[src/rtl/serial_adder.sv]
// rtl/serial_adder.sv - bit-serial WIDTH-bit adder built around a single full-adder cell
//
// full_adder : 1-bit combinational full adder
//   sum, cout : outputs; a, b, cin : inputs
//
// serial_adder : LSB-first bit-serial adder with registered carry
//   clk    : rising-edge clock
//   rst_n  : asynchronous active-low reset
//   start  : request pulse, sampled only in IDLE
//   a, b   : operands, captured on the accepting edge
//   busy   : high while bits are being processed
//   done   : one-cycle pulse, sum/cout valid
//   sum    : a+b mod 2^WIDTH, held until the next accepted start
//   cout   : carry out of bit WIDTH-1, held with sum
//   WIDTH legal range is 2..32

module full_adder (
  output logic sum,
  output logic cout,
  input  logic a,
  input  logic b,
  input  logic cin
);
  assign sum  = a ^ b ^ cin;
  assign cout = (a & b) | (cin & (a ^ b));
endmodule

module serial_adder #(
  parameter int WIDTH = 8
) (
  input  logic             clk,
  input  logic             rst_n,
  input  logic             start,
  input  logic [WIDTH-1:0] a,
  input  logic [WIDTH-1:0] b,
  output logic             busy,
  output logic             done,
  output logic [WIDTH-1:0] sum,
  output logic             cout
);
  localparam int CW = $clog2(WIDTH) + 1;

  localparam logic [1:0] IDLE = 2'd0;
  localparam logic [1:0] RUN  = 2'd1;
  localparam logic [1:0] DONE = 2'd2;

  logic [1:0]       state;
  logic [WIDTH-1:0] sa;
  logic [WIDTH-1:0] sb;
  logic             carry;
  logic [CW-1:0]    cnt;
  logic             fa_sum;
  logic             fa_cout;

  full_adder u_fa (
    .sum  (fa_sum),
    .cout (fa_cout),
    .a    (sa[0]),
    .b    (sb[0]),
    .cin  (carry)
  );

  always_ff @(posedge clk or negedge rst_n) begin
    if (!rst_n) begin
      state <= IDLE;
      sa    <= '0;
      sb    <= '0;
      carry <= 1'b0;
      cnt   <= '0;
      busy  <= 1'b0;
      done  <= 1'b0;
      sum   <= '0;
      cout  <= 1'b0;
    end else begin
      case (state)
        IDLE: begin
          if (start) begin
            state <= RUN;
            sa    <= a;
            sb    <= b;
            carry <= 1'b0;
            cnt   <= '0;
            sum   <= '0;
            cout  <= 1'b0;
            busy  <= 1'b1;
          end
        end
        RUN: begin
          // Result bits enter at the MSB and walk down, so after WIDTH
          // shifts bit 0 of the result sits in sum[0].
          sum   <= {fa_sum, sum[WIDTH-1:1]};
          carry <= fa_cout;
          sa    <= sa >> 1;
          sb    <= sb >> 1;
          cnt   <= cnt + CW'(1);
          if (cnt == CW'(WIDTH - 1)) begin
            state <= DONE;
            cout  <= fa_cout;
            busy  <= 1'b0;
            done  <= 1'b1;
          end
        end
        DONE: begin
          // start is deliberately not looked at here; it is not queued.
          state <= IDLE;
          done  <= 1'b0;
        end
        default: begin
          state <= IDLE;
          busy  <= 1'b0;
          done  <= 1'b0;
        end
      endcase
    end
  end
endmodule

[config.mk]
export PLATFORM = ihp-sg13g2
export DESIGN_NAME = serial_adder
export DESIGN_NICKNAME = d
export VERILOG_FILES = /design/src/rtl/serial_adder.sv
export SDC_FILE = /design/constraint.sdc
export NUM_CORES = 1
export LEC_CHECK = 0
export BUFFER_PORTS_ARGS = -buffer_cell sg13g2_buf_4
export CORE_ASPECT_RATIO = 1.1
export CORE_MARGIN = 18
export CORE_UTILIZATION = 45
export DETAILED_ROUTE_END_ITERATION = 16
export PLACE_DENSITY = 0.68
export SYNTH_ARGS = -nofsm -noshare
export SYNTH_HDL_FRONTEND = slang
export SYNTH_SLANG_ARGS = --single-unit
[constraint.sdc]
create_clock -name clk -period 2.45 [get_ports clk]
set_input_delay 0.735 -clock clk [delete_from_list [all_inputs] [get_ports clk]]
set_output_delay 0.735 -clock clk [all_outputs]
set_load 0.005 [all_outputs]
* Yosys cells after proc, flatten, opt, wreduce, memory -nomap -nowiden
Cells that the tools add are included.
W data, S select, Z words.
** Word-level totals
- Word-level logic and storage cells :: 49
- Register bits after elaboration :: 34
- Input bits :: 19
- Output and inout bits :: 11
** Cells by class
- Equal/unequal tests :: 5
- Add/sub/neg operators :: 1
- Mux-type cells :: 20
- Reductions and logical operators :: 7
- Bitwise operators :: 7
** Operators with widths (count)
- $pmux W8 S2 :: 3
- $mux W8 :: 3
- $pmux W4 S2 :: 1
- $pmux W1 S2 :: 3
- $reduce_and A2 Y1 :: 3
- $reduce_and A3 Y1 :: 2
- $mux W1 :: 5
- $add A4 B1 Y4 const B :: 1
- $eq A4 B3 Y1 const B :: 1
- $mux W2 :: 2
- $mux W4 :: 1
- $ne A2 B2 Y1 const B :: 2
- $pmux W2 S2 :: 1
- $pmux W1 S3 :: 1
- $and A1 B1 Y1 :: 2
- $eq A2 B1 Y1 const B :: 1
- $eq A2 B2 Y1 const B :: 1
- $logic_not A2 Y1 :: 1
- $not A1 Y1 :: 2
- $reduce_bool A2 Y1 :: 1
- $xor A1 B1 Y1 :: 2
- $or A1 B1 Y1 :: 1

* Longest topological paths before layout
Gate-level depths: netlist (run 1).
- Depth in word-level cells :: 5
- Depth in mapped cells :: 5

* By module
Synthesis (run 1) repeated with hierarchy kept, for this count alone.
** Second synthesis, totals
- Cells, all modules :: 154
- Area total of the unflattened synthesis :: 2893.1 um^2
** By module, submodules not included
- serial_adder :: times used 1, cells an instance 149, area an instance 2840.4 um^2
- full_adder :: times used 1, cells an instance 5, area an instance 52.6 um^2

* Worst setup path before layout (run 1)
Ideal clock, no wire load.
- Path kind :: in2reg
- From :: input port start
- To :: register sa[0]
- Arrival :: 1228 ps
- Stages on the path :: 5
- Slack :: 1101 ps
- Setup time :: 122 ps
- Cells stage by stage :: nor2_2 or2_1 buf_8 buf_8 mux2_1
** On the way
- Longest elaborated chain between the ends :: 2
** Ends and longest elaborated chain
- start, declared :: line 33 : input logic start,
- $ne A2 B2 Y1 (no line)
- $reduce_and A2 Y1 (no line)
- end signal, assigned :: line 93 : sa <= sa >> 1;
- end, declared :: line 48 : logic [WIDTH-1:0] sa;
Every way passes these cells.
A chain may end at the register's enable or synchronous reset.

* Worst setup path after layout (run 1)
- From :: input port start
- To :: register sb[6]
** On the way
- Longest elaborated chain between the ends :: 2
** Ends and longest elaborated chain
- $ne A2 B2 Y1 (no line)
- $reduce_and A2 Y1 (no line)
- end signal, assigned :: line 94 : sb <= sb >> 1;
- end, declared :: line 49 : logic [WIDTH-1:0] sb;
Every way passes these cells.

==> reports/metrics.csv, run 1 <==
metric,value,unit
GRT Total Usage,5.26,%
DRC,0,
Placed Cells,167,
Place WS,776,ps
root buf cell,buf_4,
clock power share,12.6,%
GR Overflow Total,0,
cells along the critical path,buf_4 -> nor2_2 -> or2_1 -> buf_1 -> mux2_1,
post-CTS sizing,0,
Ys Warns,1,
"most common cell after layout, fill and taps aside",buf_4,
Pint,1680,µW
Starting Density,46.5,%
outcome,"complete, no violations",
port buffer count,29,
Setup crit start kind,primary input,
cell area after synthesis,2970,µm²
Sequential Power Share,55.2,%
Pwr per Cell Area,628,nW/µm²
hold_sp,done,
Clock Tree Buf Depth,2,
Compound-Gate Fraction of Synth Area,8.43,%
max-fanout violation count,0,
Cell Rows,22,
cts hold-fix bufs,0,
WL final,4750,µm
setup TNS,0,ps
max-cap violation count,0,
Yosys reg bits,34,
layout cell share with drive strength beyond 1,22.5,%
# diodes,0,
Syn Nets,151,
Critical Path End Type,register,
First-pass DRT Iterations,4,
CP required,2550,ps
Worst-Skew Late Latency,220,ps
"Max stage delay cell, worst path",buf_1,
combinational power share,32.2,%
Power Total,2190,µW
worst setup path startpoint,start,
dpl hpwl,3610,µm
die area,13700,µm²
worst-path fanout max,8,
post-layout instance area,3490,µm²
Final Non-Filler Cells,182,
kind of critical path,primary input to register,
chip width,113,µm
post-synthesis simple-gate area fraction,9.60,%
Initial DRC Count,59,
peak supply drop,9570,µV
antenna violations before repair,0,
Worst path max stage delay,230,ps
switching power,506,µW
core area,6390,µm²
largest family of logic cells by synthesized area,multiplexers,
CTS Buf Count,9,
largest net degree at the start of global routing,9,
Crit path arrival time,1550,ps
number of global-route vias before repair,1198,
first-pass GRT wire length,7780,µm
Clock transition at path regs,40,ps
Slew headroom,88.7,%
xor-xnor portion of the synthesized cell area,0.978,%
"Cell Area, Placed",3320,µm²
Setup Viol. Count Final,0,
fmax,686,MHz
GPL Wtd Cong,0.490,
Tcrit/Tclk final,59.5,%
HP Class,register to register,
Tightest Pin Transition,283,ps
setup ws final,993,ps
H-tree depth,3,
Die Height,121,µm
switching portion of total power,23.1,%
tap cells,0,
multiplexer area fraction after synthesis,18.9,%
Slew Limit Fails,0,
"Seq/Total Area, Yosys",56.1,%
final hold vios,0,
TritonCTS clock tree,done,
CTS sink cnt,34,
Vias/cell,5.83,
worst clock skew,5.89,ps
count of cell types in the netlist,24,
DR WL/cell,26.1,µm
most frequent cells in the layout,"buf_4, dfrbpq_1, mux2_1",
synthesized area per cell,22.5,µm²
Syn Inst Count,132,
area delta synth->final,17.4,%
reg-to-reg startpoint,state[0],
Tmin final,1460,ps
Final ANT Viol Nets,0,
unrepaired setup endpoints after global routing,no,
P_leak,0.204,µW
Vias,1061,
Filler Cell Count,348,
Post CTS Setup Buffer Count,0,
I/O pins,30,
Nets,197,
[metal layers]
metal / vias to the layer above / wire (µm) / track usage [%]
Metal2: 471 / 2650 / 13.6
Metal1: 582 / - / -
Metal4: 0 / 14 / 0
Metal5: - / 0 / 0
Metal3: 8 / 2080 / 8.14
[Yosys cell counts]
cell type	count	area share (%)
buf_4	1	0.49
nor2_2	1	0.37
a21oi_1	3	0.92
nand2_1	4	0.98
nand3_1	2	0.61
a22oi_1	2	0.73
o21ai_1	11	3.4
nor2_1	4	0.98
dfrbpq_1	34	56
buf_16	1	1.5
nand2b_1	2	0.61
nand3b_1	1	0.43
buf_8	4	3.2
or2_1	2	0.61
nor3_1	2	0.61
nor2b_1	4	1.2
nand2b_2	1	0.49
nor3_2	1	0.55
mux2_1	31	19
a21o_1	8	3.4
inv_1	4	0.73
xor2_1	1	0.49
and2_1	7	2.1
xnor2_1	1	0.49
[kinds of logic (layout without fill, tap and decap cells)]
family                    after synthesis  after routing
DFF                                    34             34
muxes                                  31             31
and+or+nand+nor                        31             31
AOI/OAI and AO/OA                      24             24
buffers and inverters                  10             60
xor gates and xnor gates                2              2
[state kept, by name, summed over array words and instances, names as in the netlist]
signal  cells
sa          8
sb          8
sum         8
cnt         4
state       2
busy        1
carry       1
cout        1
done        1
[final cells by class]
class | instances | area, µm² | area share (%)
clock buffer | 9 | 131 | 3.75
timing repair buffer | 41 | 508 | 14.6
clock inverter | 6 | 32.7 | 0.937
sequential | 34 | 1670 | 47.8
multi-input combinational | 88 | 1130 | 32.3
inverter | 4 | 21.8 | 0.625
[metrics by stage]
step	hold slack, ps	util (%)
after floorplan	278	-
after global placement	292	52.0
after detailed placement	296	52.0
after CTS	309	54.6
after global routing	336	54.6
final	308	54.6
[power by group through the flow]
stage	combinational, µW	sequential (µW)	clock, µW
final	706	1210	275
after global routing	785	1230	308
after CTS	717	1210	280
after detailed placement	712	1220	0
after global placement	687	1210	0
after floorplan	616	1180	0
[worst max-delay path: cells and delay by family]
kind | cells | cell delay (ps)
and+or+nand+nor | 2 | 310
muxes | 1 | 210
buffers and inverters | 2 | 290
[worst paths after layout]
path	end	slack [ps]	depth (start not counted)
max in group asynchronous	sa[0]	1280	3
setup reg to reg	sb[6]	1270	4
setup / recovery	sb[6]	990	5
hold reg to reg	done	310	2
hold / removal	done	310	2
min in group asynchronous	sum[7]	710	1
No activity file was read; power rests on OpenSTA's default activity.
==> run 2, diff against run 1 <==
--- a/config.mk
+++ b/config.mk
@@ -10,7 +10,7 @@
 export CORE_MARGIN = 18
 export CORE_UTILIZATION = 45
 export DETAILED_ROUTE_END_ITERATION = 16
-export PLACE_DENSITY = 0.68
+export PLACE_DENSITY = 0.7
 export SYNTH_ARGS = -nofsm -noshare
 export SYNTH_HDL_FRONTEND = slang
 export SYNTH_SLANG_ARGS = --single-unit
==> constraint.sdc (replaced) <==
create_clock -name clk -period 1.22 [get_ports clk]
set_input_delay 0.366 -clock clk [delete_from_list [all_inputs] [get_ports clk]]
set_output_delay 0.366 -clock clk [all_outputs]
set_load 0.005 [all_outputs]
==> run 2 against run 1 <==
Net effect: routed wire length up 0.88%; cell area up 0.68%; flip-flop and latch count stayed put; setup slack worse by 790 ps; non-clock buffer count increased by 1; first-iteration DRC count is 6.8% higher; combinational power grew 110%; sequential power is 100% higher; highest routed layer unchanged.
==> reports/metrics.csv, run 2 (synthesized netlist as in run 1, its figures left out) <==
metric,value,unit,change
cell family with most CP delay,flip-flops,,
TritonCTS clock tree,done,,
Setup crit start kind,register,,
antenna violations before repair,0,,unchanged
cts hold-fix bufs,0,,unchanged
Final ANT Viol Nets,0,,unchanged
kind of critical path,register to register,,
routed wire length on Metal4,73,µm,+420%
"Max stage delay cell, worst path",dfrbpq_1,,
port buffer count,29,,unchanged
CP required,1330,ps,-1220 ps
Starting Density,46.5,%,unchanged
crit-path most repeated cell,mux2_1,,
CTS Buf Count,9,,unchanged
largest net degree at the start of global routing,9,,unchanged
worst path bufs/invs,1,,-1
die area,13700,µm²,unchanged
core area,6390,µm²,unchanged
WL final,4790,µm,+0.88%
unrepaired setup endpoints after global routing,no,,
Tcrit/Tclk final,83.2,%,
Clock transition at path regs,40,ps,about the same
Vias,1093,,+3.0%
root buf cell,buf_4,,
Worst-Skew Late Latency,220,ps,about the same
Slew Limit Fails,0,,unchanged
chip width,113,µm,unchanged
Post CTS Setup Buffer Count,0,,unchanged
DR WL/cell,26.2,µm,+0.33%
Vias/cell,5.97,,+2.5%
HP Class,register to register,,
uppermost layer routed,Metal4,,
Crit path arrival time,1120,ps,-430 ps
# diodes,0,,unchanged
Tmin final,1020,ps,
first-pass GRT wire length,7620,µm,-2.0%
Nets,198,,+0.51%
"most common cell after layout, fill and taps aside",buf_4,,
dpl hpwl,3640,µm,+0.95%
I/O pins,30,,unchanged
number of global-route vias before repair,1214,,+1.3%
Clock Tree Buf Depth,2,,unchanged
Pwr per Cell Area,1270,nW/µm²,+100%
Die Height,121,µm,unchanged
Placed Cells,168,,+0.60%
final hold vios,0,,unchanged
Final Core Density,54.9,%,+0.37 points
max-fanout violation count,0,,unchanged
Metal2 Wirelength,2600,µm,-2.0%
Cell Rows,22,,unchanged
Final Non-Filler Cells,183,,+0.55%
Place WS,102,ps,-674 ps
max-cap violation count,0,,unchanged
area delta synth->final,18.2,%,
GPL Wtd Cong,0.482,,-1.7%
most frequent cells in the layout,"buf_4, dfrbpq_1, mux2_1",,
tap cells,0,,unchanged
Worst path max stage delay,280,ps,+50 ps
peak supply drop,9570,µV,about the same
worst-path fanout max,7,,-1
cells along the critical path,nand2b_2 -> buf_1 -> mux2_1 -> mux2_1,,
Slew headroom,89.1,%,+0.38 points
largest registers,"sa: 8 flops, sb: 8 flops, sum: 8 flops",,
Tightest Pin Transition,273,ps,-9.57 ps
post-CTS sizing,0,,unchanged
outcome,"complete, no violations",,
setup TNS,0,ps,unchanged
worst clock skew,3.25,ps,-2.63 ps
Initial DRC Count,63,,+6.8%
layout cell share with drive strength beyond 1,24.0,%,+1.5 points
P_leak,0.203,µW,-0.23%
CTS sink cnt,34,,unchanged
Setup Viol. Count Final,0,,unchanged
setup ws final,205,ps,-788 ps
GR Overflow Total,0,,unchanged
First-pass DRT Iterations,4,,unchanged
DRC,0,,unchanged
GRT Total Usage,5.25,%,-0.0077 points
Metal3 routed WL,2110,µm,+1.7%
Critical Path End Type,register,,
H-tree depth,3,,unchanged
fmax,985,MHz,
run 2: final cells by class:
type                    instances  area, µm²
repair buffers                 42        532
flip-flops and latches         34       1670
multi-input cells              88       1130
clock inverters                 6       32.7
inverters                       4       21.8
clock buffers                   9        131
fillers                       347       2880
run 2: worst min-delay path: stages (launching register included):
cell and delay, ps:
dfrbpq_1 190, nand2b_1 40, nand2b_1 50
run 2: worst paths after layout:
check / startpoint / to / slack (ps) / cells after the start
worst max register to register: state[0] / sb[3] / 200 / 4
worst max-delay path: state[0] / sb[3] / 200 / 4
worst min-delay path: done / done / 310 / 2
min in group asynchronous: rst_n / sb[0] / 480 / 2
worst min register to register: done / done / 310 / 2
max in group asynchronous: rst_n / sb[5] / 600 / 2
run 2: per-stage QoR:
step / total power (µW) / cell area, µm² / hold slack, ps
after global routing: 4690 / 3510 / 332
after floorplan: 3620 / 2970 / 278
after global placement: 3840 / 3350 / 292
final: 4440 / 3510 / 313
after detailed placement: 3910 / 3350 / 300
after CTS: 4480 / 3510 / 312
run 2: per-layer routing:
layer / global-route usage, % / up-vias
Metal1: - / 582
Metal2: 13.4 / 495
Metal3: 8.22 / 16
Metal4: 0 / 0
Metal5: 0 / -
run 2: power breakdown:
| part | internal [µW] | switching, µW |
|---|---|---|
| Clock | 285 | 274 |
| Sequential | 2200 | 230 |
| Combinational | 922 | 534 |
| Total | 3400 | 1040 |
==> run 3, diff against run 2 <==
--- a/config.mk
+++ b/config.mk
@@ -10,7 +10,7 @@
 export CORE_MARGIN = 18
 export CORE_UTILIZATION = 45
 export DETAILED_ROUTE_END_ITERATION = 16
-export PLACE_DENSITY = 0.7
+export PLACE_DENSITY = 0.68
 export SYNTH_ARGS = -nofsm -noshare
 export SYNTH_HDL_FRONTEND = slang
 export SYNTH_SLANG_ARGS = --single-unit
==> constraint.sdc (replaced) <==
create_clock -name clk -period 1 [get_ports clk]
set_input_delay 0.3 -clock clk [delete_from_list [all_inputs] [get_ports clk]]
set_output_delay 0.3 -clock clk [all_outputs]
set_load 0.005 [all_outputs]
==> run 3 against run 2 <==
Net effect: setup slack got worse by 130 ps; utilization up 0.54 points; fmax is 9.4% higher; sequential power increased by 22%; sequential share of layout area decreased by 0.46 points.
==> reports/metrics.csv, run 3 (synthesized netlist as in run 1, its figures left out) <==
metric,value,unit,change
outcome,"complete, no violations",,
most frequent cells in the layout,"buf_4, dfrbpq_1, mux2_1",,
Pwr per Cell Area,1540,nW/µm²,+21%
Slew Limit Fails,0,,unchanged
Vias/cell,5.78,,-3.1%
fmax,1080,MHz,+9.4%
I/O pins,30,,unchanged
Post CTS Setup Buffer Count,0,,unchanged
CP required,1100,ps,-230 ps
clock power share,12.3,%,-0.3 points
dpl hpwl,3640,µm,about the same
Tightest Pin Transition,283,ps,+10.3 ps
Worst-Skew Late Latency,220,ps,about the same
Setup Viol. Count Final,0,,unchanged
largest registers,"sa: 8 flops, sb: 8 flops, sum: 8 flops",,
port buffer count,29,,unchanged
# diodes,0,,unchanged
combinational power share,33.2,%,+0.4 points
Setup crit start kind,register,,
setup ws final,71.6,ps,-133 ps
Vias,1076,,-1.6%
worst clock skew,2.77,ps,-0.482 ps
"Max stage delay cell, worst path",nor2b_1,,
max-cap violation count,0,,unchanged
Slew headroom,88.7,%,-0.41 points
Filler Cell Count,358,,+3.2%
First-pass DRT Iterations,4,,unchanged
largest net degree at the start of global routing,9,,unchanged
Place WS,14.9,ps,-87.4 ps
switching power,1250,µW,+20%
antenna violations before repair,0,,unchanged
number of global-route vias before repair,1210,,-0.33%
post-CTS sizing,0,,unchanged
H-tree depth,3,,unchanged
CTS Buf Count,9,,unchanged
cts hold-fix bufs,0,,unchanged
Pint,4190,µW,+23%
layout cell share with drive strength beyond 1,25.8,%,+1.8 points
HP Class,primary input to async pin,,
CTS sink cnt,34,,unchanged
area delta synth->final,19.4,%,
Clock transition at path regs,40,ps,about the same
GPL Wtd Cong,0.489,,+1.5%
P_leak,0.198,µW,-2.3%
Worst path max stage delay,310,ps,+30 ps
Sequential Power Share,54.5,%,-0.2 points
worst-path fanout max,8,,+1
Final Core Density,55.5,%,+0.54 points
unrepaired setup endpoints after global routing,no,,
DRC,0,,unchanged
Final ANT Viol Nets,0,,unchanged
Clock Tree Buf Depth,2,,unchanged
"most common cell after layout, fill and taps aside",buf_4,,
Tcrit/Tclk final,92.8,%,+9.6 points
Power Total,5440,µW,+23%
cells along the critical path,nor2b_1 -> and2_1 -> a21o_1,,
die area,13700,µm²,unchanged
Initial DRC Count,39,,-38%
Starting Density,46.5,%,unchanged
chip width,113,µm,unchanged
switching portion of total power,23.0,%,-0.42 points
Die Height,121,µm,unchanged
core area,6390,µm²,unchanged
Crit path arrival time,1030,ps,-90 ps
first-pass GRT wire length,7890,µm,+3.5%
peak supply drop,7590,µV,-21%
final hold vios,0,,unchanged
GR Overflow Total,0,,unchanged
Tmin final,928,ps,-87.0 ps
kind of critical path,register to register,,
root buf cell,buf_4,,
tap cells,0,,unchanged
setup TNS,0,ps,unchanged
Hold WS,295,ps,-18.1 ps
TritonCTS clock tree,done,,
Cell Rows,22,,unchanged
GRT Total Usage,5.40,%,+0.15 points
DR WL/cell,25.6,µm,-2.2%
WL final,4760,µm,-0.63%
Nets,201,,+1.5%
Critical Path End Type,register,,
max-fanout violation count,0,,unchanged
==> run 3: cell types whose count changed in the layout (fill, tap and decap cells not counted), sizes merged <==
cell,delta
buf,+3
==> run 3: per-stage QoR <==
stage	std cells	area, µm²
finish	186	3540
global route	186	3540
CTS	186	3540
detailed placement	171	3380
global placement	171	3380
floorplan	132	2970
==> run 3: final cells by class <==
cell class / count / area, µm² / share of cell area, %
Sequential cell: 34 / 1670 / 47.0
Timing Repair Buffer: 45 / 566 / 16.0
Clock inverter: 6 / 32.7 / 0.922
Clock buffer: 9 / 131 / 3.69
Inverter: 4 / 21.8 / 0.614
Multi-Input combinational cell: 88 / 1130 / 31.8
==> run 3: metal layers <==
layer / part of all wire [%] / vias up / wire length, µm / GRT usage (%)
Metal5: 0 / - / 0 / 0
Metal4: 0.21 / 0 / 10 / 0
Metal3: 43 / 6 / 2050 / 8.16
Metal2: 57 / 483 / 2690 / 14.2
Metal1: - / 587 / - / -
==> run 3: path summary, 6_finish.rpt <==
kind                       slack [ps]  endpoint  startpoint  cells after the start
hold reg to reg                   310    sum[7]      sum[7]                      2
setup / recovery                   70    sum[6]    state[0]                      3
max in group asynchronous         420    cnt[1]       rst_n                      2
setup reg to reg                   70    sum[6]    state[0]                      3
min in group clk                  300     sa[7]        a[7]                      3
hold / removal                    300  state[0]       rst_n                      1
==> run 3: power groups by stage <==
stage,sequential [µW],clock (µW),combinational (µW)
floorplan,2900,0,1510
global placement,2960,0,1770
detailed placement,2990,0,1820
CTS,2970,691,1840
global route,3030,749,1990
finish,2970,669,1810
==> run 3: worst max-delay path: cells and delay by family, from the launching register on <==
family | cells | cell delay (ps)
AOI/OAI and AO/OA | 1 | 70
DFF | 1 | 280
and+or+nand+nor | 2 | 460
